This design was run with modified .lib files in place of the original ASAP7 PDK's. Gate delays, capacitances and power were changed (see the excerpt below), so these are not the results of the original ASAP7. The PDK's .lef, .gds and wire RC files are unchanged.

File: config.mk
export PLATFORM = asap7
export DESIGN_NAME = uart_cfg
export DESIGN_NICKNAME = d
export VERILOG_FILES = /design/src/rtl/uart_cfg.sv
export SDC_FILE = /design/constraint.sdc
export NUM_CORES = 1
export LEC_CHECK = 0
export ABC_AREA = 1
export BUFFER_PORTS_ARGS = -buffer_cell BUFx2_ASAP7_75t_R
export CAP_MARGIN = 0
export CORE_ASPECT_RATIO = 0.75
export CORE_MARGIN = 1
export CORE_UTILIZATION = 56
export CORNER = TC
export DETAILED_ROUTE_END_ITERATION = 6
export GPL_TIMING_DRIVEN = 0
export PLACE_DENSITY_LB_ADDON = 0.1
export SKIP_CTS_REPAIR_TIMING = 1
export SYNTH_ARGS = -nofsm -noshare
export SYNTH_HDL_FRONTEND = slang
export SYNTH_SLANG_ARGS = --single-unit
export TC_NLDM_LIB_FILES = /design/modified/asap7sc7p5t_AO_RVT_TT_nldm_211120.lib /design/modified/asap7sc7p5t_INVBUF_RVT_TT_nldm_220122.lib /design/modified/asap7sc7p5t_OA_RVT_TT_nldm_211120.lib /design/modified/asap7sc7p5t_SIMPLE_RVT_TT_nldm_211120.lib /design/modified/asap7sc7p5t_SEQ_RVT_TT_nldm_220123.lib
File: constraint.sdc
# times in ps, capacitances in fF
create_clock -name clk -period 560 [get_ports clk]
set_input_delay 28 -clock clk [delete_from_list [all_inputs] [get_ports clk]]
set_output_delay 28 -clock clk [all_outputs]
set_load 1 [all_outputs]
File: src/rtl/uart_cfg.sv
// uart_cfg: runtime-configurable UART transmitter/receiver, single clock domain.
//
// Ports:
//   clk, rst        system clock; asynchronous active-high reset
//   baud_div        oversample tick period in clk cycles (0 behaves as 1)
//   parity_mode     00/11 none, 01 even, 10 odd
//   stop2           transmit two stop bits
//   tx_valid/ready  transmit handshake; transfer when both high
//   tx_data         payload to send, LSB first
//   tx              serial output, idles high
//   rx              asynchronous serial input
//   rx_valid        one-cycle pulse qualifying rx_data and the error flags
//   rx_data         last received payload
//   rx_parity_err   parity mismatch on the last frame
//   rx_frame_err    stop bit sampled low on the last frame
//   rx_busy         receiver is inside a frame
module uart_cfg #(
    parameter int unsigned SYS_CLK_RATE = 50000000,
    parameter int unsigned DATA_BITS    = 8,
    parameter int unsigned DIV_W        = 16
) (
    input  logic                 clk,
    input  logic                 rst,
    input  logic [DIV_W-1:0]     baud_div,
    input  logic [1:0]           parity_mode,
    input  logic                 stop2,
    input  logic                 tx_valid,
    input  logic [DATA_BITS-1:0] tx_data,
    output logic                 tx_ready,
    output logic                 tx,
    input  logic                 rx,
    output logic                 rx_valid,
    output logic [DATA_BITS-1:0] rx_data,
    output logic                 rx_parity_err,
    output logic                 rx_frame_err,
    output logic                 rx_busy
);

    localparam int unsigned      IDX_W    = $clog2(DATA_BITS);
    localparam logic [IDX_W-1:0] LAST_IDX = IDX_W'(DATA_BITS - 1);
    localparam logic [IDX_W-1:0] IDX_ONE  = IDX_W'(1);
    localparam logic [DIV_W-1:0] DIV_ONE  = DIV_W'(1);

    // Elaboration-time guard on the supported parameter range.
    if (DATA_BITS < 5 || DATA_BITS > 8 || SYS_CLK_RATE == 0) begin : g_bad_param
        $error("uart_cfg: DATA_BITS must be 5..8 and SYS_CLK_RATE nonzero");
    end

    // Effective divisor and parity decode shared by both directions.
    logic [DIV_W-1:0] div_eff_c;
    logic             par_en_c;
    assign div_eff_c = (baud_div == '0) ? DIV_ONE : baud_div;
    assign par_en_c  = parity_mode[0] ^ parity_mode[1];

    // ------------------------------------------------------------------
    // Transmitter
    // ------------------------------------------------------------------
    typedef enum logic [2:0] {
        TX_IDLE, TX_START, TX_DATA, TX_PARITY, TX_STOP1, TX_STOP2
    } tx_state_t;

    tx_state_t              tx_state, tx_state_nxt;
    logic [DIV_W-1:0]       tx_div, tx_div_cnt;
    logic [3:0]             tx_tick_cnt;
    logic [IDX_W-1:0]       tx_idx, tx_idx_nxt;
    logic [DATA_BITS-1:0]   tx_shreg, tx_shreg_nxt;
    logic                   tx_par_en, tx_par_bit, tx_stop2;
    logic                   tx_accept_c, tx_tick_c, tx_bit_end_c;
    logic                   tx_d, tx_ready_d;

    assign tx_accept_c  = tx_valid && (tx_state == TX_IDLE);
    assign tx_tick_c    = (tx_state != TX_IDLE) && (tx_div_cnt == tx_div - DIV_ONE);
    assign tx_bit_end_c = tx_tick_c && (tx_tick_cnt == 4'd15);

    // State register, frame configuration and tick divider.
    always_ff @(posedge clk or posedge rst) begin
        if (rst) begin
            tx_state    <= TX_IDLE;
            tx_div      <= '0;
            tx_div_cnt  <= '0;
            tx_tick_cnt <= '0;
            tx_idx      <= '0;
            tx_shreg    <= '0;
            tx_par_en   <= 1'b0;
            tx_par_bit  <= 1'b0;
            tx_stop2    <= 1'b0;
            tx          <= 1'b1;
            tx_ready    <= 1'b1;
        end else begin
            tx_state <= tx_state_nxt;
            tx_idx   <= tx_idx_nxt;
            tx_shreg <= tx_shreg_nxt;
            tx       <= tx_d;
            tx_ready <= tx_ready_d;
            if (tx_accept_c) begin
                tx_div      <= div_eff_c;
                tx_div_cnt  <= '0;
                tx_tick_cnt <= '0;
                tx_par_en   <= par_en_c;
                tx_par_bit  <= (^tx_data) ^ parity_mode[1];
                tx_stop2    <= stop2;
            end else if (tx_tick_c) begin
                tx_div_cnt  <= '0;
                tx_tick_cnt <= tx_tick_cnt + 4'd1;
            end else if (tx_state != TX_IDLE) begin
                tx_div_cnt  <= tx_div_cnt + DIV_ONE;
            end
        end
    end

    // Next-state: every state lasts 16 ticks; DATA repeats per payload bit.
    always_comb begin
        tx_state_nxt = tx_state;
        tx_idx_nxt   = tx_idx;
        tx_shreg_nxt = tx_shreg;
        case (tx_state)
            TX_IDLE: begin
                if (tx_accept_c) begin
                    tx_state_nxt = TX_START;
                    tx_idx_nxt   = '0;
                    tx_shreg_nxt = tx_data;
                end
            end
            TX_START: begin
                if (tx_bit_end_c) tx_state_nxt = TX_DATA;
            end
            TX_DATA: begin
                if (tx_bit_end_c) begin
                    if (tx_idx == LAST_IDX) begin
                        tx_state_nxt = tx_par_en ? TX_PARITY : TX_STOP1;
                    end else begin
                        tx_idx_nxt   = tx_idx + IDX_ONE;
                        tx_shreg_nxt = {1'b0, tx_shreg[DATA_BITS-1:1]};
                    end
                end
            end
            TX_PARITY: begin
                if (tx_bit_end_c) tx_state_nxt = TX_STOP1;
            end
            TX_STOP1: begin
                if (tx_bit_end_c) tx_state_nxt = tx_stop2 ? TX_STOP2 : TX_IDLE;
            end
            TX_STOP2: begin
                if (tx_bit_end_c) tx_state_nxt = TX_IDLE;
            end
            default: tx_state_nxt = TX_IDLE;
        endcase
    end

    // Output decode from the upcoming state so the line moves with the state.
    always_comb begin
        tx_d       = 1'b1;
        tx_ready_d = 1'b0;
        case (tx_state_nxt)
            TX_IDLE:   tx_ready_d = 1'b1;
            TX_START:  tx_d       = 1'b0;
            TX_DATA:   tx_d       = tx_shreg_nxt[0];
            TX_PARITY: tx_d       = tx_par_bit;
            default:   tx_d       = 1'b1;
        endcase
    end

    // ------------------------------------------------------------------
    // Receiver
    // ------------------------------------------------------------------
    typedef enum logic [2:0] {
        RX_IDLE, RX_START, RX_DATA, RX_PARITY, RX_STOP
    } rx_state_t;

    rx_state_t              rx_state, rx_state_nxt;
    logic                   rx_s1, rx_s2, rx_prev;
    logic [DIV_W-1:0]       rx_div, rx_div_cnt;
    logic [3:0]             rx_tick_cnt;
    logic [IDX_W-1:0]       rx_idx, rx_idx_nxt;
    logic [DATA_BITS-1:0]   rx_shreg, rx_shreg_nxt;
    logic                   rx_par_en, rx_par_odd, rx_par_smp, rx_par_smp_nxt;
    logic                   rx_start_c, rx_tick_c, rx_sample_c;
    logic                   rx_valid_d, rx_busy_d, rx_perr_d;

    // Falling edge of the synchronised line starts a frame only from idle.
    assign rx_start_c  = (rx_state == RX_IDLE) && rx_prev && !rx_s2;
    assign rx_tick_c   = (rx_state != RX_IDLE) && (rx_div_cnt == rx_div - DIV_ONE);
    // Start bit is sampled at 8 ticks (mid-bit); the tick count then restarts
    // so every later sample lands 16 ticks on, also mid-bit.
    assign rx_sample_c = rx_tick_c &&
                         ((rx_state == RX_START) ? (rx_tick_cnt == 4'd7)
                                                 : (rx_tick_cnt == 4'd15));

    // State register, synchroniser, frame configuration and result registers.
    always_ff @(posedge clk or posedge rst) begin
        if (rst) begin
            rx_state      <= RX_IDLE;
            rx_s1         <= 1'b1;
            rx_s2         <= 1'b1;
            rx_prev       <= 1'b1;
            rx_div        <= '0;
            rx_div_cnt    <= '0;
            rx_tick_cnt   <= '0;
            rx_idx        <= '0;
            rx_shreg      <= '0;
            rx_par_en     <= 1'b0;
            rx_par_odd    <= 1'b0;
            rx_par_smp    <= 1'b0;
            rx_valid      <= 1'b0;
            rx_busy       <= 1'b0;
            rx_data       <= '0;
            rx_parity_err <= 1'b0;
            rx_frame_err  <= 1'b0;
        end else begin
            rx_s1      <= rx;
            rx_s2      <= rx_s1;
            rx_prev    <= rx_s2;
            rx_state   <= rx_state_nxt;
            rx_idx     <= rx_idx_nxt;
            rx_shreg   <= rx_shreg_nxt;
            rx_par_smp <= rx_par_smp_nxt;
            rx_valid   <= rx_valid_d;
            rx_busy    <= rx_busy_d;
            if (rx_valid_d) begin
                rx_data       <= rx_shreg;
                rx_parity_err <= rx_perr_d;
                rx_frame_err  <= !rx_s2;
            end
            if (rx_start_c) begin
                rx_div      <= div_eff_c;
                rx_div_cnt  <= '0;
                rx_tick_cnt <= '0;
                rx_par_en   <= par_en_c;
                rx_par_odd  <= parity_mode[1];
            end else if (rx_tick_c) begin
                rx_div_cnt  <= '0;
                rx_tick_cnt <= (rx_state == RX_START && rx_sample_c) ? 4'd0
                                                                     : rx_tick_cnt + 4'd1;
            end else if (rx_state != RX_IDLE) begin
                rx_div_cnt  <= rx_div_cnt + DIV_ONE;
            end
        end
    end

    // Next-state and sample capture.
    always_comb begin
        rx_state_nxt   = rx_state;
        rx_idx_nxt     = rx_idx;
        rx_shreg_nxt   = rx_shreg;
        rx_par_smp_nxt = rx_par_smp;
        case (rx_state)
            RX_IDLE: begin
                if (rx_start_c) begin
                    rx_state_nxt = RX_START;
                    rx_idx_nxt   = '0;
                end
            end
            RX_START: begin
                if (rx_sample_c) rx_state_nxt = rx_s2 ? RX_IDLE : RX_DATA;
            end
            RX_DATA: begin
                if (rx_sample_c) begin
                    rx_shreg_nxt = {rx_s2, rx_shreg[DATA_BITS-1:1]};
                    if (rx_idx == LAST_IDX) begin
                        rx_state_nxt = rx_par_en ? RX_PARITY : RX_STOP;
                    end else begin
                        rx_idx_nxt = rx_idx + IDX_ONE;
                    end
                end
            end
            RX_PARITY: begin
                if (rx_sample_c) begin
                    rx_par_smp_nxt = rx_s2;
                    rx_state_nxt   = RX_STOP;
                end
            end
            RX_STOP: begin
                if (rx_sample_c) rx_state_nxt = RX_IDLE;
            end
            default: rx_state_nxt = RX_IDLE;
        endcase
    end

    // Output decode: completion pulse, busy flag and parity check.
    always_comb begin
        rx_valid_d = (rx_state == RX_STOP) && rx_sample_c;
        rx_busy_d  = (rx_state_nxt != RX_IDLE);
        rx_perr_d  = rx_par_en && (rx_par_smp != ((^rx_shreg) ^ rx_par_odd));
    end

endmodule
File: asap7_excerpts/config.mk
# Some lines of asap7/config.mk
# The design's config.mk overrides what is set with ?=.
export DONT_USE_CELLS          = *x1p*_ASAP7* *xp*_ASAP7*
export DONT_USE_CELLS          += SDF* ICG*
export PLACE_DENSITY ?= 0.60
export MIN_ROUTING_LAYER       ?= M2
export MIN_CLK_ROUTING_LAYER   ?= M4
export MAX_ROUTING_LAYER       ?= M7
File: asap7_excerpts/tech.lef
# Some lines of asap7/lef/asap7_tech_1x_201209.lef
LAYER M1
  TYPE ROUTING ;
  DIRECTION VERTICAL ;
  PITCH 0.036 ;
  WIDTH 0.018 ;
END M1
LAYER M2
  TYPE ROUTING ;
  DIRECTION HORIZONTAL ;
  WIDTH 0.018 ;
  PITCH 0.045 0.036 ;
END M2
LAYER M3
  TYPE ROUTING ;
  DIRECTION VERTICAL ;
  PITCH 0.036 ;
  WIDTH 0.018 ;
END M3
LAYER M4
  TYPE ROUTING ;
  DIRECTION HORIZONTAL ;
  PITCH 0.048 ;
  WIDTH 0.024 ;
END M4
LAYER M5
  TYPE ROUTING ;
  DIRECTION VERTICAL ;
  PITCH 0.048 ;
  WIDTH 0.024 ;
END M5
LAYER M6
  TYPE ROUTING ;
  DIRECTION HORIZONTAL ;
  PITCH 0.064 ;
  WIDTH 0.032 ;
END M6
LAYER M7
  TYPE ROUTING ;
  DIRECTION VERTICAL ;
  PITCH 0.064 ;
  WIDTH 0.032 ;
  TYPE ROUTING ;
  DIRECTION VERTICAL ;
END M7
# Some lines of asap7/lef/asap7sc7p5t_28_R_1x_220121a.lef
SITE asap7sc7p5t
  CLASS CORE ;
  SIZE 0.054 BY 0.270 ;
END asap7sc7p5t
File: asap7_excerpts/setRC.tcl
# Some lines of asap7/setRC.tcl
# kohm/um and fF/um, for estimates until the routed wires are extracted.
set_layer_rc -layer M2 -resistance 4.62311E-02 -capacitance 1.84542E-01
set_layer_rc -layer M3 -resistance 3.63251E-02 -capacitance 1.53955E-01
set_layer_rc -layer M4 -resistance 2.03083E-02 -capacitance 1.89434E-01
set_layer_rc -layer M5 -resistance 1.93005E-02 -capacitance 1.71593E-01
set_layer_rc -layer M6 -resistance 1.18619E-02 -capacitance 1.76146E-01
set_layer_rc -layer M7 -resistance 1.25311E-02 -capacitance 1.47030E-01
set_wire_rc -signal -resistance 3.23151E-02 -capacitance 1.73323E-01
set_wire_rc -clock -resistance 5.13971E-02 -capacitance 1.44549E-01
File: asap7_excerpts/modified/cells.lib
/* Modified .lib (not the original ASAP7 values) */
/* An excerpt, not the whole library; the values are the modified ones that the flow read. Cells:
   for some kinds of gate, the type with the most total area after synthesis of run 1. Some cells of
   the worst setup path after layout of run 1 are included. Delay tables are given for some arcs of
   that path, cut to the rows and columns near its slews and loads. Where several tables fit an
   arc's edges, the slowest sets its delay; tables that set no delay on this path are left out. The
   other tables are samples, cut to their first index points. Units and nominal conditions, the same
   in each file, are given once. Everything else is left out. */
/* /design/modified/asap7sc7p5t_AO_RVT_TT_nldm_211120.lib (modified) */
library (asap7sc7p5t_AO_RVT_TT_nldm_211120) {
  delay_model : table_lookup;
  capacitive_load_unit (1,ff);
  leakage_power_unit : "1pW";
  time_unit : "1ps";
  voltage_unit : "1V";
  input_threshold_pct_fall : 50;
  input_threshold_pct_rise : 50;
  nom_voltage : 0.7;
  output_threshold_pct_fall : 50;
  output_threshold_pct_rise : 50;
  slew_lower_threshold_pct_fall : 10;
  slew_lower_threshold_pct_rise : 10;
  slew_upper_threshold_pct_fall : 90;
  slew_upper_threshold_pct_rise : 90;
  lu_table_template (delay_template_7x7_x1) {
    variable_1 : input_net_transition;
    variable_2 : total_output_net_capacitance;
  }
  cell (AO21x1_ASAP7_75t_R) {
    area : 0.08748;
    leakage_power () {
      value : 44.8932;
    }
    pin (Y) {
      direction : output;
      function : "(A1 * A2) + (B)";
      max_capacitance : 46.08;
      timing () {
        related_pin : "A1";
        timing_sense : positive_unate;
        timing_type : combinational;
        cell_rise (delay_template_7x7_x1) {
          index_1 ("5, 10");
          index_2 ("0.72, 1.44");
          values ( \
            "19.6893, 23.5539", \
            "20.9976, 24.8603" \
          );
        }
      }
    }
    pin (A1) {
      direction : input;
      capacitance : 0.750634;
      rise_capacitance : 0.750634;
      fall_capacitance : 0.739097;
    }
    pin (A2) {
      direction : input;
      capacitance : 0.769527;
      rise_capacitance : 0.769527;
      fall_capacitance : 0.768973;
    }
    pin (B) {
      direction : input;
      capacitance : 0.770495;
      rise_capacitance : 0.762088;
      fall_capacitance : 0.770495;
    }
  }
}
/* /design/modified/asap7sc7p5t_INVBUF_RVT_TT_nldm_220122.lib (modified) */
library (asap7sc7p5t_INVBUF_RVT_TT_nldm_211120) {
  lu_table_template (delay_template_7x7_x1) {
    variable_1 : input_net_transition;
    variable_2 : total_output_net_capacitance;
  }
  cell (BUFx2_ASAP7_75t_R) {
    area : 0.0729;
    leakage_power () {
      value : 64.1202;
    }
    pin (Y) {
      direction : output;
      function : "A";
      max_capacitance : 92.16;
    }
    pin (A) {
      direction : input;
      capacitance : 0.630449;
      rise_capacitance : 0.630449;
      fall_capacitance : 0.630391;
    }
  }
  cell (BUFx6f_ASAP7_75t_R) {
    area : 0.1458;
    pin (Y) {
      direction : output;
      function : "A";
      max_capacitance : 184.32;
      timing () {
        related_pin : "A";
        timing_sense : positive_unate;
        timing_type : combinational;
        cell_rise (delay_template_7x7_x1) {
          index_1 ("10, 20");
          index_2 ("2.88, 5.76, 11.52");
          values ( \
            "20.0323, 22.9804, 28.1759", \
            "24.0651, 27.0013, 32.1752" \
          );
        }
      }
    }
    pin (A) {
      direction : input;
      capacitance : 1.41939;
      rise_capacitance : 1.41799;
      fall_capacitance : 1.41939;
    }
  }
  cell (INVx1_ASAP7_75t_R) {
    area : 0.04374;
    leakage_power () {
      value : 32.7416;
    }
    pin (Y) {
      direction : output;
      function : "!A";
      max_capacitance : 46.08;
    }
    pin (A) {
      direction : input;
      capacitance : 0.557935;
      rise_capacitance : 0.557935;
      fall_capacitance : 0.557682;
    }
  }
  cell (INVx5_ASAP7_75t_R) {
    area : 0.10206;
    pin (Y) {
      direction : output;
      function : "!A";
      max_capacitance : 184.32;
      timing () {
        related_pin : "A";
        timing_sense : negative_unate;
        timing_type : combinational;
        cell_rise (delay_template_7x7_x1) {
          index_1 ("20, 40");
          index_2 ("2.88, 5.76");
          values ( \
            "10.8118, 14.1775", \
            "14.4172, 19.1511" \
          );
        }
      }
    }
    pin (A) {
      direction : input;
      capacitance : 2.61674;
      rise_capacitance : 2.61626;
      fall_capacitance : 2.61674;
    }
  }
}
/* /design/modified/asap7sc7p5t_OA_RVT_TT_nldm_211120.lib (modified) */
library (asap7sc7p5t_OA_RVT_TT_nldm_211120) {
  lu_table_template (delay_template_7x7_x1) {
    variable_1 : input_net_transition;
    variable_2 : total_output_net_capacitance;
  }
  cell (OAI21x1_ASAP7_75t_R) {
    area : 0.11664;
    leakage_power () {
      value : 64.4391;
    }
    pin (Y) {
      direction : output;
      function : "(!A1 * !A2) + (!B)";
      max_capacitance : 46.08;
      timing () {
        related_pin : "B";
        timing_sense : negative_unate;
        timing_type : combinational;
        when : "(!A1 * A2)";
        cell_rise (delay_template_7x7_x1) {
          index_1 ("10, 20");
          index_2 ("0.72, 1.44, 2.88");
          values ( \
            "7.14638, 8.67185, 11.4127", \
            "9.45678, 11.5399, 14.935" \
          );
        }
      }
    }
    pin (A1) {
      direction : input;
      capacitance : 1.07903;
      rise_capacitance : 1.07903;
      fall_capacitance : 1.06414;
    }
    pin (A2) {
      direction : input;
      capacitance : 0.923922;
      rise_capacitance : 0.923922;
      fall_capacitance : 0.923849;
    }
    pin (B) {
      direction : input;
      capacitance : 1.21317;
      rise_capacitance : 1.21109;
      fall_capacitance : 1.21317;
    }
  }
}
/* /design/modified/asap7sc7p5t_SIMPLE_RVT_TT_nldm_211120.lib (modified) */
library (asap7sc7p5t_SIMPLE_RVT_TT_nldm_211120) {
  lu_table_template (delay_template_7x7_x1) {
    variable_1 : input_net_transition;
    variable_2 : total_output_net_capacitance;
  }
  power_lut_template (power_template_7x7_x1) {
    variable_1 : input_transition_time;
    variable_2 : total_output_net_capacitance;
  }
  cell (AND2x2_ASAP7_75t_R) {
    area : 0.08748;
    pin (Y) {
      direction : output;
      function : "(A * B)";
      max_capacitance : 92.16;
      timing () {
        related_pin : "A";
        timing_sense : positive_unate;
        timing_type : combinational;
        cell_fall (delay_template_7x7_x1) {
          index_1 ("5, 10");
          index_2 ("2.88, 5.76");
          values ( \
            "18.7304, 23.0379", \
            "20.2125, 24.4581" \
          );
        }
      }
    }
    pin (A) {
      direction : input;
      capacitance : 0.468826;
      rise_capacitance : 0.468826;
      fall_capacitance : 0.456;
    }
    pin (B) {
      direction : input;
      capacitance : 0.510532;
      rise_capacitance : 0.510244;
      fall_capacitance : 0.510532;
    }
  }
  cell (AND3x1_ASAP7_75t_R) {
    area : 0.08748;
    leakage_power () {
      value : 35.266;
    }
    pin (Y) {
      direction : output;
      function : "(A * B * C)";
      max_capacitance : 46.08;
      internal_power () {
        related_pin : "C";
        rise_power (power_template_7x7_x1) {
          index_1 ("5, 10");
          index_2 ("0.72, 1.44, 2.88");
          values ( \
            "0.140379, 0.146502, 0.153084", \
            "0.135762, 0.141605, 0.148227" \
          );
        }
      }
    }
    pin (A) {
      direction : input;
      capacitance : 0.572062;
      rise_capacitance : 0.571429;
      fall_capacitance : 0.572062;
    }
    pin (B) {
      direction : input;
      capacitance : 0.536425;
      rise_capacitance : 0.536425;
      fall_capacitance : 0.524868;
    }
    pin (C) {
      direction : input;
      capacitance : 0.535721;
      rise_capacitance : 0.535721;
      fall_capacitance : 0.523099;
    }
  }
  cell (NAND2x1_ASAP7_75t_R) {
    area : 0.08748;
    leakage_power () {
      value : 39.2313;
    }
    pin (Y) {
      direction : output;
      function : "(!A) + (!B)";
      max_capacitance : 46.08;
      internal_power () {
        related_pin : "B";
        rise_power (power_template_7x7_x1) {
          index_1 ("5, 10, 20");
          index_2 ("0.72, 1.44, 2.88");
          values ( \
            "0.228796, 0.237897, 0.245269", \
            "0.219795, 0.226926, 0.235174", \
            "0.210891, 0.216316, 0.224535" \
          );
        }
      }
    }
    pin (A) {
      direction : input;
      capacitance : 1.02979;
      rise_capacitance : 1.02979;
      fall_capacitance : 0.99213;
    }
    pin (B) {
      direction : input;
      capacitance : 1.02994;
      rise_capacitance : 1.0284;
      fall_capacitance : 1.02994;
    }
  }
  cell (NAND3x2_ASAP7_75t_R) {
    area : 0.2916;
    pin (Y) {
      direction : output;
      function : "(!A) + (!B) + (!C)";
      max_capacitance : 92.16;
      timing () {
        related_pin : "C";
        timing_sense : negative_unate;
        timing_type : combinational;
        cell_rise (delay_template_7x7_x1) {
          index_1 ("10, 20");
          index_2 ("1.44, 2.88, 5.76, 11.52");
          values ( \
            "12.5083, 14.9158, 19.59, 28.6187", \
            "15.3126, 17.6151, 22.3024, 31.3379" \
          );
        }
      }
    }
    pin (A) {
      direction : input;
      capacitance : 2.74959;
      rise_capacitance : 2.74107;
      fall_capacitance : 2.74959;
    }
    pin (B) {
      direction : input;
      capacitance : 2.68774;
      rise_capacitance : 2.68774;
      fall_capacitance : 2.58186;
    }
    pin (C) {
      direction : input;
      capacitance : 2.48006;
      rise_capacitance : 2.48006;
      fall_capacitance : 2.35843;
    }
  }
  cell (NOR2x1_ASAP7_75t_R) {
    area : 0.08748;
    leakage_power () {
      value : 44.3139;
    }
    pin (Y) {
      direction : output;
      function : "(!A * !B)";
      max_capacitance : 46.08;
      timing () {
        related_pin : "A";
        timing_sense : negative_unate;
        timing_type : combinational;
        cell_rise (delay_template_7x7_x1) {
          index_1 ("5, 10, 20");
          index_2 ("0.72, 1.44, 2.88");
          values ( \
            "12.5348, 16.324, 23.7889", \
            "14.5655, 18.3847, 25.8884", \
            "17.7898, 22.0395, 29.5834" \
          );
        }
      }
    }
    pin (A) {
      direction : input;
      capacitance : 1.34182;
      rise_capacitance : 1.29142;
      fall_capacitance : 1.34182;
    }
    pin (B) {
      direction : input;
      capacitance : 1.36302;
      rise_capacitance : 1.36302;
      fall_capacitance : 1.35971;
    }
  }
  cell (OR3x1_ASAP7_75t_R) {
    area : 0.08748;
    leakage_power () {
      value : 62.2355;
    }
    pin (Y) {
      direction : output;
      function : "(A) + (B) + (C)";
      max_capacitance : 46.08;
      timing () {
        related_pin : "A";
        timing_sense : positive_unate;
        timing_type : combinational;
        cell_rise (delay_template_7x7_x1) {
          index_1 ("5, 10, 20");
          index_2 ("0.72, 1.44, 2.88");
          values ( \
            "13.5708, 16.6923, 22.6243", \
            "15.28, 18.3956, 24.337", \
            "18.2125, 21.3356, 27.2836" \
          );
        }
      }
    }
    pin (A) {
      direction : input;
      capacitance : 0.757132;
      rise_capacitance : 0.757132;
      fall_capacitance : 0.754447;
    }
    pin (B) {
      direction : input;
      capacitance : 0.707919;
      rise_capacitance : 0.693431;
      fall_capacitance : 0.707919;
    }
    pin (C) {
      direction : input;
      capacitance : 0.708285;
      rise_capacitance : 0.692445;
      fall_capacitance : 0.708285;
    }
  }
  cell (TIEHIx1_ASAP7_75t_R) {
    area : 0.04374;
    leakage_power () {
      value : 0.377038;
    }
    pin (H) {
      direction : output;
      function : "1";
    }
  }
  cell (XOR2x2_ASAP7_75t_R) {
    area : 0.16038;
    leakage_power () {
      value : 93.3251;
    }
    pin (Y) {
      direction : output;
      function : "(A * !B) + (!A * B)";
      max_capacitance : 92.16;
      timing () {
        related_pin : "A";
        timing_sense : positive_unate;
        timing_type : combinational;
        when : "!B";
        cell_rise (delay_template_7x7_x1) {
          index_1 ("5, 10, 20");
          index_2 ("1.44, 2.88");
          values ( \
            "28.4447, 33.2688", \
            "29.9343, 34.7551", \
            "32.6963, 37.4946" \
          );
        }
      }
    }
    pin (A) {
      direction : input;
      capacitance : 1.01292;
      rise_capacitance : 0.923062;
      fall_capacitance : 1.01292;
    }
    pin (B) {
      direction : input;
      capacitance : 1.06923;
      rise_capacitance : 1.06923;
      fall_capacitance : 1.06077;
    }
  }
}
/* /design/modified/asap7sc7p5t_SEQ_RVT_TT_nldm_220123.lib (modified) */
library (asap7sc7p5t_SEQ_RVT_TT_nldm_220123) {
  lu_table_template (delay_template_7x7) {
    variable_1 : input_net_transition;
    variable_2 : total_output_net_capacitance;
  }
  power_lut_template (passive_power_template_7x1) {
    variable_1 : input_transition_time;
  }
  cell (DFFASRHQNx1_ASAP7_75t_R) {
    area : 0.37908;
    leakage_power () {
      value : 187.561;
    }
    pin (QN) {
      direction : output;
      function : "IQN";
      max_capacitance : 46.08;
      timing () {
        related_pin : "CLK";
        timing_sense : non_unate;
        timing_type : rising_edge;
        cell_rise (delay_template_7x7) {
          index_1 ("10, 20");
          index_2 ("5.76, 11.52, 23.04");
          values ( \
            "60.6288, 78.8377, 113.34", \
            "63.1478, 81.372, 115.757" \
          );
        }
      }
    }
    pin (CLK) {
      direction : input;
      capacitance : 0.527705;
      rise_capacitance : 0.527705;
      fall_capacitance : 0.525649;
      internal_power () {
        when : "(!D * !RESETN * !SETN * !QN)";
        rise_power (passive_power_template_7x1) {
          index_1 ("5, 10");
          values ( \
            "0.277695, 0.274672" \
          );
        }
      }
    }
    pin (D) {
      direction : input;
      capacitance : 0.640314;
      rise_capacitance : 0.640314;
      fall_capacitance : 0.636981;
    }
    pin (RESETN) {
      direction : input;
      capacitance : 0.843361;
      rise_capacitance : 0.843361;
      fall_capacitance : 0.840549;
    }
    pin (SETN) {
      direction : input;
      capacitance : 1.23057;
      rise_capacitance : 1.22805;
      fall_capacitance : 1.23057;
    }
    ff (IQN,IQNN) {
      clear : "!SETN";
      clocked_on : "CLK";
      next_state : "!D";
      preset : "!RESETN";
    }
  }
}
Results with the modified .lib:
## Yosys cells after proc, flatten, opt, wreduce, memory -nomap -nowiden

Cells that the tools add are included.

- Muxes and demuxes: 46
- Equality and inequality tests: 26
- $lt $le $gt $ge: 0
- Add/subtract/negate cells: 8
- Divide/modulo/power cells: 0
- Reductions and logical operators: 30
- Shift operators: 0
- Multiply operators: 0
- Bitwise operators: 3

Operator list:

| kind | number |
|---|---|
| two-way mux 16 bit | 7 |
| two-way mux 3 bit | 22 |
| adder 16 x 1 -> 16 bit (second input constant) | 2 |
| == test 16 bit | 2 |
| subtractor 16 x 1 -> 16 bit (second input constant) | 2 |
| two-way mux 8 bit | 3 |
| two-way mux 4 bit | 5 |
| == test 3 x 2 -> 1 bit (second input constant) | 6 |
| case mux 3 bit (6 select lines) | 1 |
| zero test 16 bit | 1 |
| case mux 8 bit (2 select lines) | 1 |
| parity 8 bit | 2 |
| == test 3 bit (second input constant) | 5 |
| case mux 3 bit (5 select lines) | 1 |
| nonzero test 3 bit | 5 |
| != test 2 bit (second input constant) | 6 |
| case mux 3 bit (2 select lines) | 2 |
| logical AND 1 bit | 10 |
| == test 3 x 1 -> 1 bit (second input constant) | 3 |
| zero test 3 bit | 3 |
| adder 4 x 1 -> 4 bit (second input constant) | 2 |
| == test 4 bit (second input constant) | 2 |
| AND reduction 4 bit | 2 |
| nonzero test 2 bit | 4 |
| other kinds (9) | 14 |

- Output and inout bits: 14
- Register bits: 123
- RAM bits: 0
- Logic and storage cells: 142
- ROM bits: 0
- Memories kept: 0
- Input bits: 31
- Latch bits: 0

## Depth between registers and ports, before layout

Gate-level depths: netlist of run 1.

- Word-level depth: 8
- Depth in mapped cells: 18
- Gate-level depth less buffers: 17

## Worst setup path before layout of run 1

OpenSTA, ideal clock, no wires.

- Kind: register -> register
- Start point: register rx_div[0]
- End point: register rx_shreg[4]
- Buffers on the path: 2
- Clock period less this slack: 368.3 ps
- Slack: 191.7 ps
- Required time: 539.5 ps
- Cell stages (with the launch flop): 17
- Arrival: 347.8 ps
- Cell sequence: DFFASRHQNx1 > NAND3x2 > INVx5 > AND4x1 > BUFx6f > AND2x4 > NAND2x2 > AND2x2 > OA21x2 > NAND3x2 > INVx4 > NAND3x2 > INVx5 > BUFx12f > NAND2x2 > NAND2x1 > OAI21x1

- Word-level cells in the longest chain between the ends: 5

RTL lines:

| element | line | RTL |
|---|---|---|
| start, declared | 172 | `logic [DIV_W-1:0] rx_div, rx_div_cnt;` |
| start signal, assigned | 225 | `rx_div <= div_eff_c;` |
| subtractor 16 x 1 -> 16 bit | 182 | `assign rx_tick_c = (rx_state != RX_IDLE) && (rx_div_cnt == rx_div - DIV_ONE);` |
| == test 16 bit | 182 |  |
| logical AND 1 bit | 182 |  |
| logical AND 1 bit | 185 | `assign rx_sample_c = rx_tick_c &&` |
| AND reduction 2 bit (no line) | - |  |
| end signal, assigned | 215 | `rx_shreg <= rx_shreg_nxt;` |
| end, declared | 175 | `logic [DATA_BITS-1:0] rx_shreg, rx_shreg_nxt;` |

No other way between the ends.
A chain may end at the register's enable or synchronous reset.

## Final worst setup path of run 1

Same ends and word-level chain as after synthesis.

## Cells and area after synthesis of run 1, for the excerpt's cell types

Cells by type:

| cell type | number | total area (sq um) |
|---|---|---|
| DFFASRHQNx1 | 123 | 46.627 |
| NAND2x1 | 175 | 15.309 |
| AND3x1 | 86 | 7.523 |
| INVx1 | 169 | 7.392 |
| AND2x2 | 80 | 6.998 |
| XOR2x2 | 43 | 6.896 |
| OAI21x1 | 51 | 5.949 |
| AO21x1 | 63 | 5.511 |
| BUFx2 | 16 | 1.166 |
| NAND3x2 | 4 | 1.166 |
| OR3x1 | 10 | 0.875 |
| BUFx6f | 4 | 0.583 |
| NOR2x1 | 3 | 0.262 |
| INVx5 | 2 | 0.204 |
| TIEHIx1 | 1 | 0.044 |
| types not in the excerpt (23) | 132 | 17.890 |
| all cells | 962 | 124.397 |

## Cell delays on the worst setup path of the routed design of run 1

Extracted parasitics: loads include the wires, and delays are computed at the effective capacitance, not at the whole load.

- Kind: register -> register
- Launch clock arrival: 114.7 ps

Arcs:

| cell type | timing arc | edges | input wire delay (ps) | input slew (ps) | load (fF) | cell delay (ps) | arrival at the output (ps) |
|---|---|---|---|---|---|---|---|
| DFFASRHQNx1 | CLK->QN | rise->rise | 0.0 | 19.9 | 8.58 | 70.8 | 185.5 |
| NAND3x2 | A->Y | rise->fall | 2.5 | 69.3 | 7.72 | 24.0 | 212.0 |
| INVx5 | A->Y | fall->rise | 1.1 | 33.4 | 5.48 | 16.9 | 230.0 |
| AND4x1 | D->Y | rise->rise | 0.7 | 19.8 | 1.60 | 29.9 | 260.5 |
| BUFx6f | A->Y | rise->rise | 0.1 | 18.6 | 9.79 | 29.3 | 289.9 |
| AND2x4 | B->Y | rise->rise | 2.1 | 24.9 | 3.59 | 20.5 | 312.5 |
| NAND2x1 | B->Y | rise->fall | 0.2 | 11.1 | 2.54 | 10.5 | 323.3 |
| NAND2x1 | B->Y | fall->rise | 0.1 | 16.8 | 1.38 | 11.8 | 335.2 |
| NAND2x1 | B->Y | rise->fall | 0.1 | 15.4 | 0.53 | 6.6 | 341.9 |
| AND2x2 | A->Y | fall->fall | 0.0 | 8.0 | 2.95 | 19.6 | 361.6 |
| NAND3x2 | C->Y | fall->rise | 0.2 | 12.3 | 3.50 | 16.5 | 378.3 |
| INVx4 | A->Y | rise->fall | 0.3 | 21.8 | 4.65 | 12.3 | 390.8 |
| NAND3x2 | B->Y | fall->rise | 0.6 | 14.9 | 8.34 | 22.4 | 413.9 |
| INVx5 | A->Y | rise->fall | 2.3 | 44.3 | 4.94 | 15.6 | 431.8 |
| BUFx12f | A->Y | fall->fall | 0.1 | 18.1 | 12.18 | 27.8 | 459.7 |
| NAND2x2 | B->Y | fall->rise | 1.8 | 17.4 | 9.39 | 21.8 | 483.4 |
| NAND2x1 | B->Y | rise->fall | 1.1 | 40.9 | 1.25 | 12.2 | 496.7 |
| OAI21x1 | B->Y | fall->rise | 0.1 | 14.2 | 1.07 | 8.9 | 505.7 |

- Arrival: 505.9 ps
- Required time: 654.6 ps
- Slack: 148.7 ps

Results with the modified .lib:
==> results of run 1 <==
[worst reg2reg max path, stage by stage (launching register included)]
cell and delay [ps]:
DFFASRHQNx1 71, NAND3x2 26, INVx5 18, AND4x1 31, BUFx6f 29, AND2x4 23, NAND2x1 11, NAND2x1 12
NAND2x1 7, AND2x2 20, NAND3x2 17, INVx4 13, NAND3x2 23, INVx5 18, BUFx12f 28, NAND2x2 24
NAND2x1 13, OAI21x1 9
[cell usage after synthesis, types with 2 or more instances]
| master | instances | area share, % |
|---|---|---|
| AND2x2 | 80 | 5.6 |
| AND2x4 | 4 | 0.47 |
| AND3x1 | 86 | 6.0 |
| AND4x1 | 8 | 0.66 |
| AO21x1 | 63 | 4.4 |
| AO32x1 | 10 | 0.94 |
| AOI21x1 | 3 | 0.28 |
| BUFx2 | 16 | 0.94 |
| BUFx3 | 2 | 0.14 |
| BUFx6f | 4 | 0.47 |
| DFFASRHQNx1 | 123 | 37 |
| INVx1 | 169 | 5.9 |
| INVx2 | 4 | 0.19 |
| INVx5 | 2 | 0.16 |
| NAND2x1 | 175 | 12 |
| NAND2x2 | 7 | 0.82 |
| NAND3x1 | 48 | 6.2 |
| NAND3x2 | 4 | 0.94 |
| NOR2x1 | 3 | 0.21 |
| OA211x2 | 8 | 0.75 |
| OA21x2 | 15 | 1.2 |
| OAI21x1 | 51 | 4.8 |
| OAI22x1 | 6 | 0.70 |
| OR3x1 | 10 | 0.70 |
| OR5x1 | 2 | 0.19 |
| XNOR2x2 | 5 | 0.64 |
| XOR2x2 | 43 | 5.5 |
[stage by stage]
stage                     total power, µW  hold slack, ps  TNS [ps]  utilization, %  setup slack [ps]
after floorplan                       477            20.2         0               -             0.618
after global placement                502            36.6     -1069            62.3              -148
after detailed placement              507            37.4         0            62.8               161
after CTS                             765           -80.1         0            64.9               156
after global routing                  801           0.502         0            67.9               140
final                                 776            4.97         0            67.9               149
[state kept, by name (all words and copies together), names as in the netlist, 4 cells and up]
register and count:
rx_div_cnt 16, tx_shreg 8, tx_tick_cnt 4, tx_div_cnt 16, tx_div 16, rx_tick_cnt 4
rx_div 16, rx_data 8, rx_shreg 8
[logic make-up (layout without fill, tap and decap cells)]
family	after synthesis	count (layout)	synth area share [%]
and+or+nand+nor	429	429	34.4
DFF	123	123	37.5
buffers and inverters	201	368	8.27
AOI/OAI and AO/OA	160	160	13.6
other	1	123	0.0352
xor gates and xnor gates	48	48	6.19
[path summary, 6_finish.rpt]
check	cells past startpoint	slack (ps)	from	end
worst min register to register	1	31	rx_s1$_DFF_PP1_	rx_s2$_DFF_PP1_
min in group asynchronous	6	18	rst	tx_ready$_DFF_PP1_
worst max-delay path	17	149	rx_div[0]$_DFFE_PP0P_	rx_shreg[4]$_DFFE_PP0P_
worst min-delay path	6	5	tx_data[7]	tx_shreg[7]$_DFFE_PP0P_
worst max register to register	17	149	rx_div[0]$_DFFE_PP0P_	rx_shreg[4]$_DFFE_PP0P_
max in group asynchronous	9	367	rst	tx_shreg[3]$_DFFE_PP0P_
[power groups by stage]
stage,Sequential [µW],Combinational [µW],Clock [µW]
final,249,267,261
after global routing,251,278,272
after floorplan,250,227,0
after global placement,255,247,0
after CTS,249,253,263
after detailed placement,254,253,0
[layout make-up]
cell class | instances | area (µm²)
clock buffer | 17 | 3.37
clock inverter | 15 | 1.21
inverter | 177 | 8.03
multi-input combinational | 637 | 67.4
buffer | 24 | 2.30
sequential | 123 | 46.6
tap | 94 | 2.74
timing repair buffer | 135 | 10.8
fill | 1201 | 70.0
tie | 123 | 5.38
[per-layer routing]
layer,wire [µm],vias to the layer above
M1,-,3493
M5,35,0
M6,0,0
M4,278,32
M3,1140,500
M2,1030,4998
M7,0,-
==> out/summary.txt, run 1 <==
status - finished, final reports clean
Final #Nets - 1,269
post-synthesis sequential area ratio - 37.5%
core box area - 218 µm²
CP delay by family, top - simple AND/OR/NAND/NOR gates
WP data required - 655 ps
detailed placement HPWL - 1850 µm
final period utilization - 73.4%
max-slew violation count - 0
Pint - 489 µW
crit path cell chain - NAND3x2, INVx5, AND4x1, BUFx6f, AND2x4, NAND2x1, NAND2x1, NAND2x1, AND2x2, NAND3x2, INVx4, NAND3x2, INVx5, BUFx12f, NAND2x2, NAND2x1, OAI21x1
power density cells - 5250 nW/µm²
largest net degree at the start of global routing - 38
post-synth cell types - 38
Worst slew margin - 51.2%
die area - 286 µm²
cell area after layout - 148 µm²
CTS Buf Count - 17
commonest non-fill, non-tap cells in the layout - NAND2x1, INVx1, BUFx2, DFFASRHQNx1, TIEHIx1
Clock transition at path regs - 20 ps
Synth Warn # - 1
vias per inst - 6.71
placed inst area - 137 µm²
M4 Usage GRT - 3.01%
Tightest Hold Check Type - in2reg
Clk Latency, worst-skew pair - 116 ps
setup violators final - 0
routed len/inst - 1.85 µm
final instance count without filler cells - 1,345
Final min period - 411 ps
GRT busiest layer - M2
commonest non-fill, non-tap cell in the layout - NAND2x1
Post-Syn Area - 124 µm²
Buf/Inv on CP - 5
WL final - 2480 µm
Max-cap violations - 0
global route overflow - 0
switching portion of total power - 37.0%
CP arrival - 506 ps
I/O Buffers - 44
M2 Use GR - 27.0%
DRC - 0
clock sinks - 123
Initial DRC Count - 230
1st-pass router iterations - 4
Static Leak - 0.0596 µW
CP endpoint kind - flip-flop
Area Growth Syn to Fin - 18.9%
worst-path fanout max - 10
startpoint types - flip-flop
Mapped Cells - 962
layout cell share with drive strength beyond 1 - 29.3%
chip width - 19.2 µm
htree depth - 4
I/O pin total - 45
Crit Path Category - reg2reg
RSZ-0062 raised after global routing - false
Max Root-Sink Buffers - 2
peak supply drop - 2.55 mV
max incr delay on CP - 71 ps
CTS tree - built
# diodes - 0
fmax - 2430 MHz
sequential power share - 32.0%
Sw Pwr - 287 µW
Slowest-stage cell, CP - DFFASRHQNx1
Rows - 47
ys async rst share - 100%
Mapped Avg Cell Area - 0.129 µm²
routability congestion estimate - 0.589
first-pass GRT wire length - 3740 µm
most common flop cell mapped by yosys - DFFASRHQNx1
CTS root buf - BUFx4
M3 Use GR - 18.4%
Layout Skew - 9.50 ps
Clk pwr share - 33.6%
Final Hold Vio Count - 0
Top cell by count, worst path - NAND2x1
Starting Density - 57.1%
# placed instances - 1,225
vias in the first global route - 7,686
Post-DRT Antenna Nets - 0
die height - 14.9 µm
global-route usage over all layers - 10.2%
Yosys reg bits - 123
Comb power frac - 34.3%
Worst Max-Slew Pin Slew - 156 ps
total number of vias - 9,023
Power figures use the tool's default switching activity.
==> run 2: changes to the inputs <==
Settings changed: ABC_AREA 1 to 0.
Clock period 560 ps to 331 ps, I/O delays scaled along.
Results with the modified .lib:
==> run 2 against run 1 <==
The run now ends with setup timing unresolved. Cell area shrank 2.4%. Highest routed layer unchanged. Cell count shrank 9.7%. Sequential share of layout area grew 0.78 points. Clock power grew 68%. Non-clock buffer count grew 78. Maximum frequency shrank 16%. Clock skew shrank 1.5 ps.
==> out/summary.txt, run 2 <==
final period utilization - 148% (was 73.4%)
Yosys reg bits - 123 (unchanged)
max-slew violation count - 0 (unchanged)
top-area cell type share of the netlist area - 42.0% (was 37.5%)
Max-cap violations - 0 (unchanged)
Hold Path Sink - tx_shreg[0]$_DFF_PP0_ (was tx_shreg[7]$_DFFE_PP0P_)
Area Growth Syn to Fin - 30.1% (was 18.9%)
crit path cell chain - AND5x2, BUFx3, AO31x2, AO22x1, OR5x1, OR4x1, OR3x1, BUFx6f, OR3x1, BUFx3, AND2x2, AOI21x1 (was NAND3x2, INVx5, AND4x1, BUFx6f, AND2x4, NAND2x1, NAND2x1, NAND2x1, AND2x2, NAND3x2, INVx4, NAND3x2, INVx5, BUFx12f, NAND2x2, NAND2x1, OAI21x1)
CTS Buf Count - 17 (unchanged)
WP data required - 426 ps (was 655 ps)
Clk Latency, worst-skew pair - 113 ps (was 116 ps)
worst-path fanout max - 7 (was 10)
RSZ-0062 raised after global routing - true (was false)
I/O Buffers - 44 (unchanged)
min-delay src - tx_valid (was tx_data[7])
fmax - 2050 MHz (was 2430 MHz)
routability congestion estimate - 0.569 (was 0.589)
setup violators final - 83 (was 0)
top post-synthesis cells by count - DFFASRHQNx1, INVx1, NAND2x1, OA21x2, AO21x1 (was NAND2x1, INVx1, DFFASRHQNx1)
Worst Max-Slew Pin Slew - 160 ps (was 156 ps)
CP endpoint kind - flip-flop (unchanged)
Tightest Hold Check Type - in2reg (unchanged)
Placement Setup Slack - -159 ps (was 161 ps)
CP delay by family, top - simple AND/OR/NAND/NOR gates (unchanged)
number of cells on the worst reg-to-reg path - 12 (was 17)
peak supply drop - 5.05 mV (was 2.55 mV)
reg2reg end - rx_shreg[4]$_DFFE_PP0P_ (unchanged)
Final #Nets - 1,145 (was 1,269)
Buf/Inv on CP - 3 (was 5)
first-pass GRT wire length - 3480 µm (was 3740 µm)
cell area after layout - 144 µm² (was 148 µm²)
Synth Warn # - 1 (unchanged)
synth top area cells - DFFASRHQNx1, OA21x2, XNOR2x2 (was DFFASRHQNx1, NAND2x1, NAND3x1)
commonest non-fill, non-tap cell in the layout - BUFx2 (was NAND2x1)
total number of vias - 8,605 (was 9,023)
chip width - 18.3 µm (was 19.2 µm)
global route overflow - 0 (unchanged)
1st-pass router iterations - 4 (unchanged)
ys async rst share - 100% (unchanged)
commonest non-fill, non-tap cells in the layout - BUFx2, DFFASRHQNx1, TIEHIx1, INVx1, OA21x2 (was NAND2x1, INVx1, BUFx2, DFFASRHQNx1, TIEHIx1)
Worst slew margin - 50.1% (was 51.2%)
Mapped Avg Cell Area - 0.145 µm² (was 0.129 µm²)
Max Root-Sink Buffers - 2 (unchanged)
M2 wire length - 915 µm (was 1030 µm)
WL final - 2430 µm (was 2480 µm)
Rows - 44 (was 47)
I/O pin total - 45 (unchanged)
vias in the first global route - 7,117 (was 7,686)
startpoint types - flip-flop (unchanged)
Mapped Cells - 765 (was 962)
# diodes - 0 (unchanged)
Finished Core Util - 75.0% (was 67.9%)
htree depth - 4 (unchanged)
largest net degree at the start of global routing - 43 (was 38)
Clock transition at path regs - 20 ps (about the same)
WL M4 - 276 µm (was 278 µm)
die height - 14.2 µm (was 14.9 µm)
CP arrival - 583 ps (was 506 ps)
placed inst area - 125 µm² (was 137 µm²)
main combinational cell family by area after synthesis - simple AND/OR/NAND/NOR gates (unchanged)
detailed placement HPWL - 1620 µm (was 1850 µm)
Post-Syn Area - 111 µm² (was 124 µm²)
beginning of the worst register-to-register path - rx_div[2]$_DFFE_PP0P_ (was rx_div[0]$_DFFE_PP0P_)
post-synthesis simple-gate area fraction - 23.3% (was 34.4%)
Crit Path Category - reg2reg (unchanged)
Final min period - 488 ps (was 411 ps)
global-route usage over all layers - 10.3% (was 10.2%)
die area - 259 µm² (was 286 µm²)
PnR worst setup slack - -157 ps (was 149 ps)
post-synthesis compound-gate area fraction - 18.4% (was 13.6%)
Initial DRC Count - 121 (was 230)
core box area - 192 µm² (was 218 µm²)
most common flop cell mapped by yosys - DFFASRHQNx1 (unchanged)
r2r setup slk - -157 ps (was 149 ps)
WL M3 - 1200 µm (was 1140 µm)
Layout Skew - 7.98 ps (was 9.50 ps)
max incr delay on CP - 67 ps (was 71 ps)
DRC - 0 (unchanged)
failing checks - setup timing
XOR/XNOR share of the synthesized area - 10.3% (was 6.19%)
setup_tns - -7318 ps (was 0 ps)
Post-DRT Antenna Nets - 0 (unchanged)
Slowest-stage cell, CP - DFFASRHQNx1 (unchanged)
status - finished with violations (was finished, final reports clean)
Final Hold Vio Count - 0 (unchanged)
power density cells - 12,700 nW/µm² (was 5250 nW/µm²)
top-count cell post-synth - DFFASRHQNx1 (was NAND2x1)
CTS tree - built (unchanged)
layout cell share with drive strength beyond 1 - 43.8% (was 29.3%)
final total power - 1830 µW (was 776 µW)
Static Leak - 0.0587 µW (was 0.0596 µW)
clock sinks - 123 (unchanged)
Starting Density - 57.7% (was 57.1%)
adder-cell share of the synthesized area - 0.118% (was 0%)
Top Layer Used - M5 (unchanged)
leading area contributor after synthesis - DFFASRHQNx1 (unchanged)
routed len/inst - 2.00 µm (was 1.85 µm)
vias per inst - 7.08 (was 6.71)
post-synthesis sequential area ratio - 42.0% (was 37.5%)
post-synth cell types - 36 (was 38)
hold path depth - 5 (was 6)
CTS root buf - BUFx4 (unchanged)
[run 2: layout make-up]
cell class | instances | area, µm²
clock buffers | 17 | 3.37
well taps | 88 | 2.57
clock inverters | 15 | 1.40
multi-input cells | 528 | 60.3
fillers | 887 | 48.1
inverters | 84 | 3.83
plain buffers | 27 | 3.06
tie cells | 123 | 5.38
repair buffers | 210 | 17.8
flip-flops and latches | 123 | 46.6
[run 2: worst max-delay path by stage]
stage,cells past startpoint,endpoint,start,slack [ps]
2_1_floorplan,13,rx_shreg[6]$_DFFE_PP0P_,rx_div[1]$_DFFE_PP0P_,-135
3_3_place_gp,13,rx_shreg[6]$_DFFE_PP0P_,rx_div[1]$_DFFE_PP0P_,-157
3_5_place_dp,13,rx_shreg[2]$_DFFE_PP0P_,rx_div[1]$_DFFE_PP0P_,-159
4_1_cts,13,rx_shreg[2]$_DFFE_PP0P_,rx_div[1]$_DFFE_PP0P_,-163
5_1_grt,11,rx_idx[1]$_DFFE_PP0P_,rx_div[4]$_DFFE_PP0P_,-164
6_report,12,rx_shreg[4]$_DFFE_PP0P_,rx_div[2]$_DFFE_PP0P_,-157
[run 2: worst min-delay path: cells and delay by family]
family / cells / cell delay, ps
compound gates: 2 / 52
buf+inv: 2 / 43
simple gates: 1 / 15
[run 2: kinds of logic (layout without fill, tap and decap cells)]
group,after synthesis,count (layout)
AND/OR/NAND/NOR,270,271
flip-flops,123,123
buffers and inverters,115,353
adder cells (fa/ha/maj),1,1
XOR/XNOR,71,71
other,1,123
AO/OA/AOI/OAI,184,185
[run 2: metrics by stage]
step / hold WS [ps] / cells
final: 4.45 / 1215
after global routing: 0.885 / 1215
after CTS: -90.5 / 1054
after detailed placement: 28.2 / 1022
after global placement: 28.4 / 1019
after floorplan: 8.77 / 887
[run 2: routing by layer]
metal	global-route usage [%]	vias to the layer above
M7	0	-
M6	0	0
M5	1.94	0
M1	-	3194
M2	25.8	4735
M4	2.72	52
M3	19.9	624
[run 2: where the power goes]
group / internal, µW / total, µW / switching (µW)
clock network: 227 / 439 / 212
logic: 475 / 794 / 319
registers: 475 / 601 / 127
total: 1180 / 1830 / 657
==> run 3: changes to the inputs <==
Settings changed: RECOVER_POWER set to 100.
Results with the modified .lib:
==> run 3 against run 2 <==
Clock skew is 0.071 ps higher. Die area unchanged. Setup slack improved by 2.6 ps. The flow still finishes with violations (setup timing). Critical endpoint unchanged. Global-route usage stayed put. Largest cell class unchanged. Register-to-register slack gained 3 ps.
==> out/summary.txt, run 3 (synthesis results as in run 2) <==
status - finished with violations (unchanged)
failing checks - setup timing (unchanged)
Worst Max-Slew Pin Slew - 268 ps (was 160 ps)
clock sinks - 123 (unchanged)
# placed instances - 1,022 (unchanged)
CTS root buf - BUFx4 (unchanged)
RSZ-0062 raised after global routing - true (unchanged)
# diodes - 0 (unchanged)
first-pass GRT wire length - 3480 µm (unchanged)
area taken by multi-input logic gates - 60.3 µm² (unchanged)
PnR worst setup slack - -155 ps (was -157 ps)
Final #Nets - 1,145 (unchanged)
Area Growth Syn to Fin - 29.2% (was 30.1%)
Fill cells - 896 (was 887)
Final Hold Vio Count - 0 (unchanged)
max incr delay on CP - 65 ps (was 67 ps)
I/O pin total - 45 (unchanged)
Pint - 1170 µW (was 1180 µW)
htree depth - 4 (unchanged)
Starting Density - 57.7% (unchanged)
final period utilization - 147% (was 148%)
Layout Skew - 8.06 ps (was 7.98 ps)
Clk pwr share - 24.0% (was 23.9%)
WL final - 2430 µm (about the same)
detailed placement HPWL - 1620 µm (unchanged)
Rows - 44 (unchanged)
Post-DRT Antenna Nets - 0 (unchanged)
largest net degree at the start of global routing - 43 (unchanged)
Static Leak - 0.0578 µW (was 0.0587 µW)
commonest non-fill, non-tap cell in the layout - BUFx2 (unchanged)
setup_tns - -7215 ps (was -7318 ps)
I/O Buffers - 44 (unchanged)
register area - 46.6 µm² (unchanged)
Tightest Hold Check Type - in2reg (unchanged)
crit path cell chain - XNOR2x1, OR4x1, OA211x2, OR5x1, OR4x1, OR3x1, BUFx6f, OR3x1, BUFx3, AND2x2, AOI21x1 (was AND5x2, BUFx3, AO31x2, AO22x1, OR5x1, OR4x1, OR3x1, BUFx6f, OR3x1, BUFx3, AND2x2, AOI21x1)
die area - 259 µm² (unchanged)
core box area - 192 µm² (unchanged)
final instance count without filler cells - 1,215 (unchanged)
Finished Core Util - 74.5% (was 75.0%)
Crit Path Category - reg2reg (unchanged)
Sw Pwr - 656 µW (was 657 µW)
CTS tree - built (unchanged)
CTS Buf Count - 17 (unchanged)
chip width - 18.3 µm (unchanged)
Max Root-Sink Buffers - 2 (unchanged)
peak supply drop - 5.04 mV (was 5.05 mV)
fmax - 2060 MHz (was 2050 MHz)
vias per inst - 7.05 (was 7.08)
CP endpoint kind - flip-flop (unchanged)
routability congestion estimate - 0.569 (unchanged)
Placement Setup Slack - -159 ps (unchanged)
commonest non-fill, non-tap cells in the layout - BUFx2, DFFASRHQNx1, TIEHIx1, INVx1, OA21x2 (unchanged)
sequential power share - 32.9% (was 32.8%)
max-slew violation count - 0 (unchanged)
Slowest-stage cell, CP - DFFASRHQNx1 (unchanged)
worst-path fanout max - 7 (unchanged)
power density cells - 12,800 nW/µm² (was 12,700 nW/µm²)
1st-pass router iterations - 4 (unchanged)
routed len/inst - 2.00 µm (about the same)
startpoint types - flip-flop (unchanged)
setup violators final - 83 (unchanged)
final total power - 1830 µW (about the same)
Final min period - 486 ps (was 488 ps)
global-route usage over all layers - 10.3% (unchanged)
Initial DRC Count - 142 (was 121)
global route overflow - 0 (unchanged)
vias in the first global route - 7,117 (unchanged)
WP data required - 427 ps (was 426 ps)
die height - 14.2 µm (unchanged)
Max-cap violations - 0 (unchanged)
layout cell share with drive strength beyond 1 - 43.7% (was 43.8%)
Worst slew margin - 16.3% (was 50.1%)
switching portion of total power - 35.9% (was 35.8%)
CP arrival - 581 ps (was 583 ps)
Comb power frac - 43.1% (was 43.3%)
Clock transition at path regs - 20 ps (about the same)
total number of vias - 8,564 (was 8,605)
DRC - 0 (unchanged)
Clk Latency, worst-skew pair - 114 ps (was 113 ps)
==> run 3: final timing paths <==
kind                                  startpoint                       to  slack (ps)  cells past startpoint
setup / recovery           rx_div[4]$_DFFE_PP0P_  rx_shreg[4]$_DFFE_PP0P_        -155                     11
hold / removal                          tx_valid    tx_shreg[0]$_DFF_PP0_           3                      5
setup reg to reg           rx_div[4]$_DFFE_PP0P_  rx_shreg[4]$_DFFE_PP0P_        -155                     11
hold reg to reg                  rx_s1$_DFF_PP1_          rx_s2$_DFF_PP1_          37                      1
max in group asynchronous                    rst       tx_ready$_DFF_PP1_          76                      7
min in group asynchronous                    rst   rx_data[7]$_DFFE_PP0P_          52                      6
==> run 3: layout make-up <==
cell class              count  area share (%)
repair buffers            210            11.8
flip-flops and latches    123            32.5
multi-input cells         528            42.1
inverters                  84            2.64
clock inverters            15           0.976
clock buffers              17            2.35
well taps                  88            1.79
plain buffers              27            2.07
tie cells                 123            3.75
==> run 3: worst max-delay path, delay by kind of cell, from the launching register on <==
family	cells	cell delay, ps
buffers and inverters	2	68
xor gates and xnor gates	1	40
and+or+nand+nor	6	242
DFF	1	65
AOI/OAI and AO/OA	2	49
==> run 3: metal layers <==
| metal | wire [µm] | share of wire (%) | vias up | global-route usage (%) |
|---|---|---|---|---|
| M1 | - | - | 3194 | - |
| M2 | 908 | 37 | 4692 | 25.8 |
| M3 | 1200 | 49 | 628 | 19.9 |
| M4 | 281 | 12 | 50 | 2.72 |
| M5 | 37 | 1.5 | 0 | 1.94 |
| M6 | 0 | 0 | 0 | 0 |
| M7 | 0 | 0 | - | 0 |
==> run 3: metrics by stage <==
step | cell area (µm²) | hold WS [ps]
3_3_place_gp | 124 | 28.4
3_5_place_dp | 125 | 28.2
5_1_grt | 143 | 0.885
4_1_cts | 130 | -90.5
2_1_floorplan | 118 | 8.77
6_report | 143 | 3.31
==> run 3: power by group through the flow <==
stage          Clock (µW)  Sequential, µW  Combinational (µW)
5_1_grt               457             608                 814
6_report              439             602                 789
2_1_floorplan           0             596                 613
3_3_place_gp            0             613                 654
3_5_place_dp            0             615                 669
4_1_cts               440             605                 672
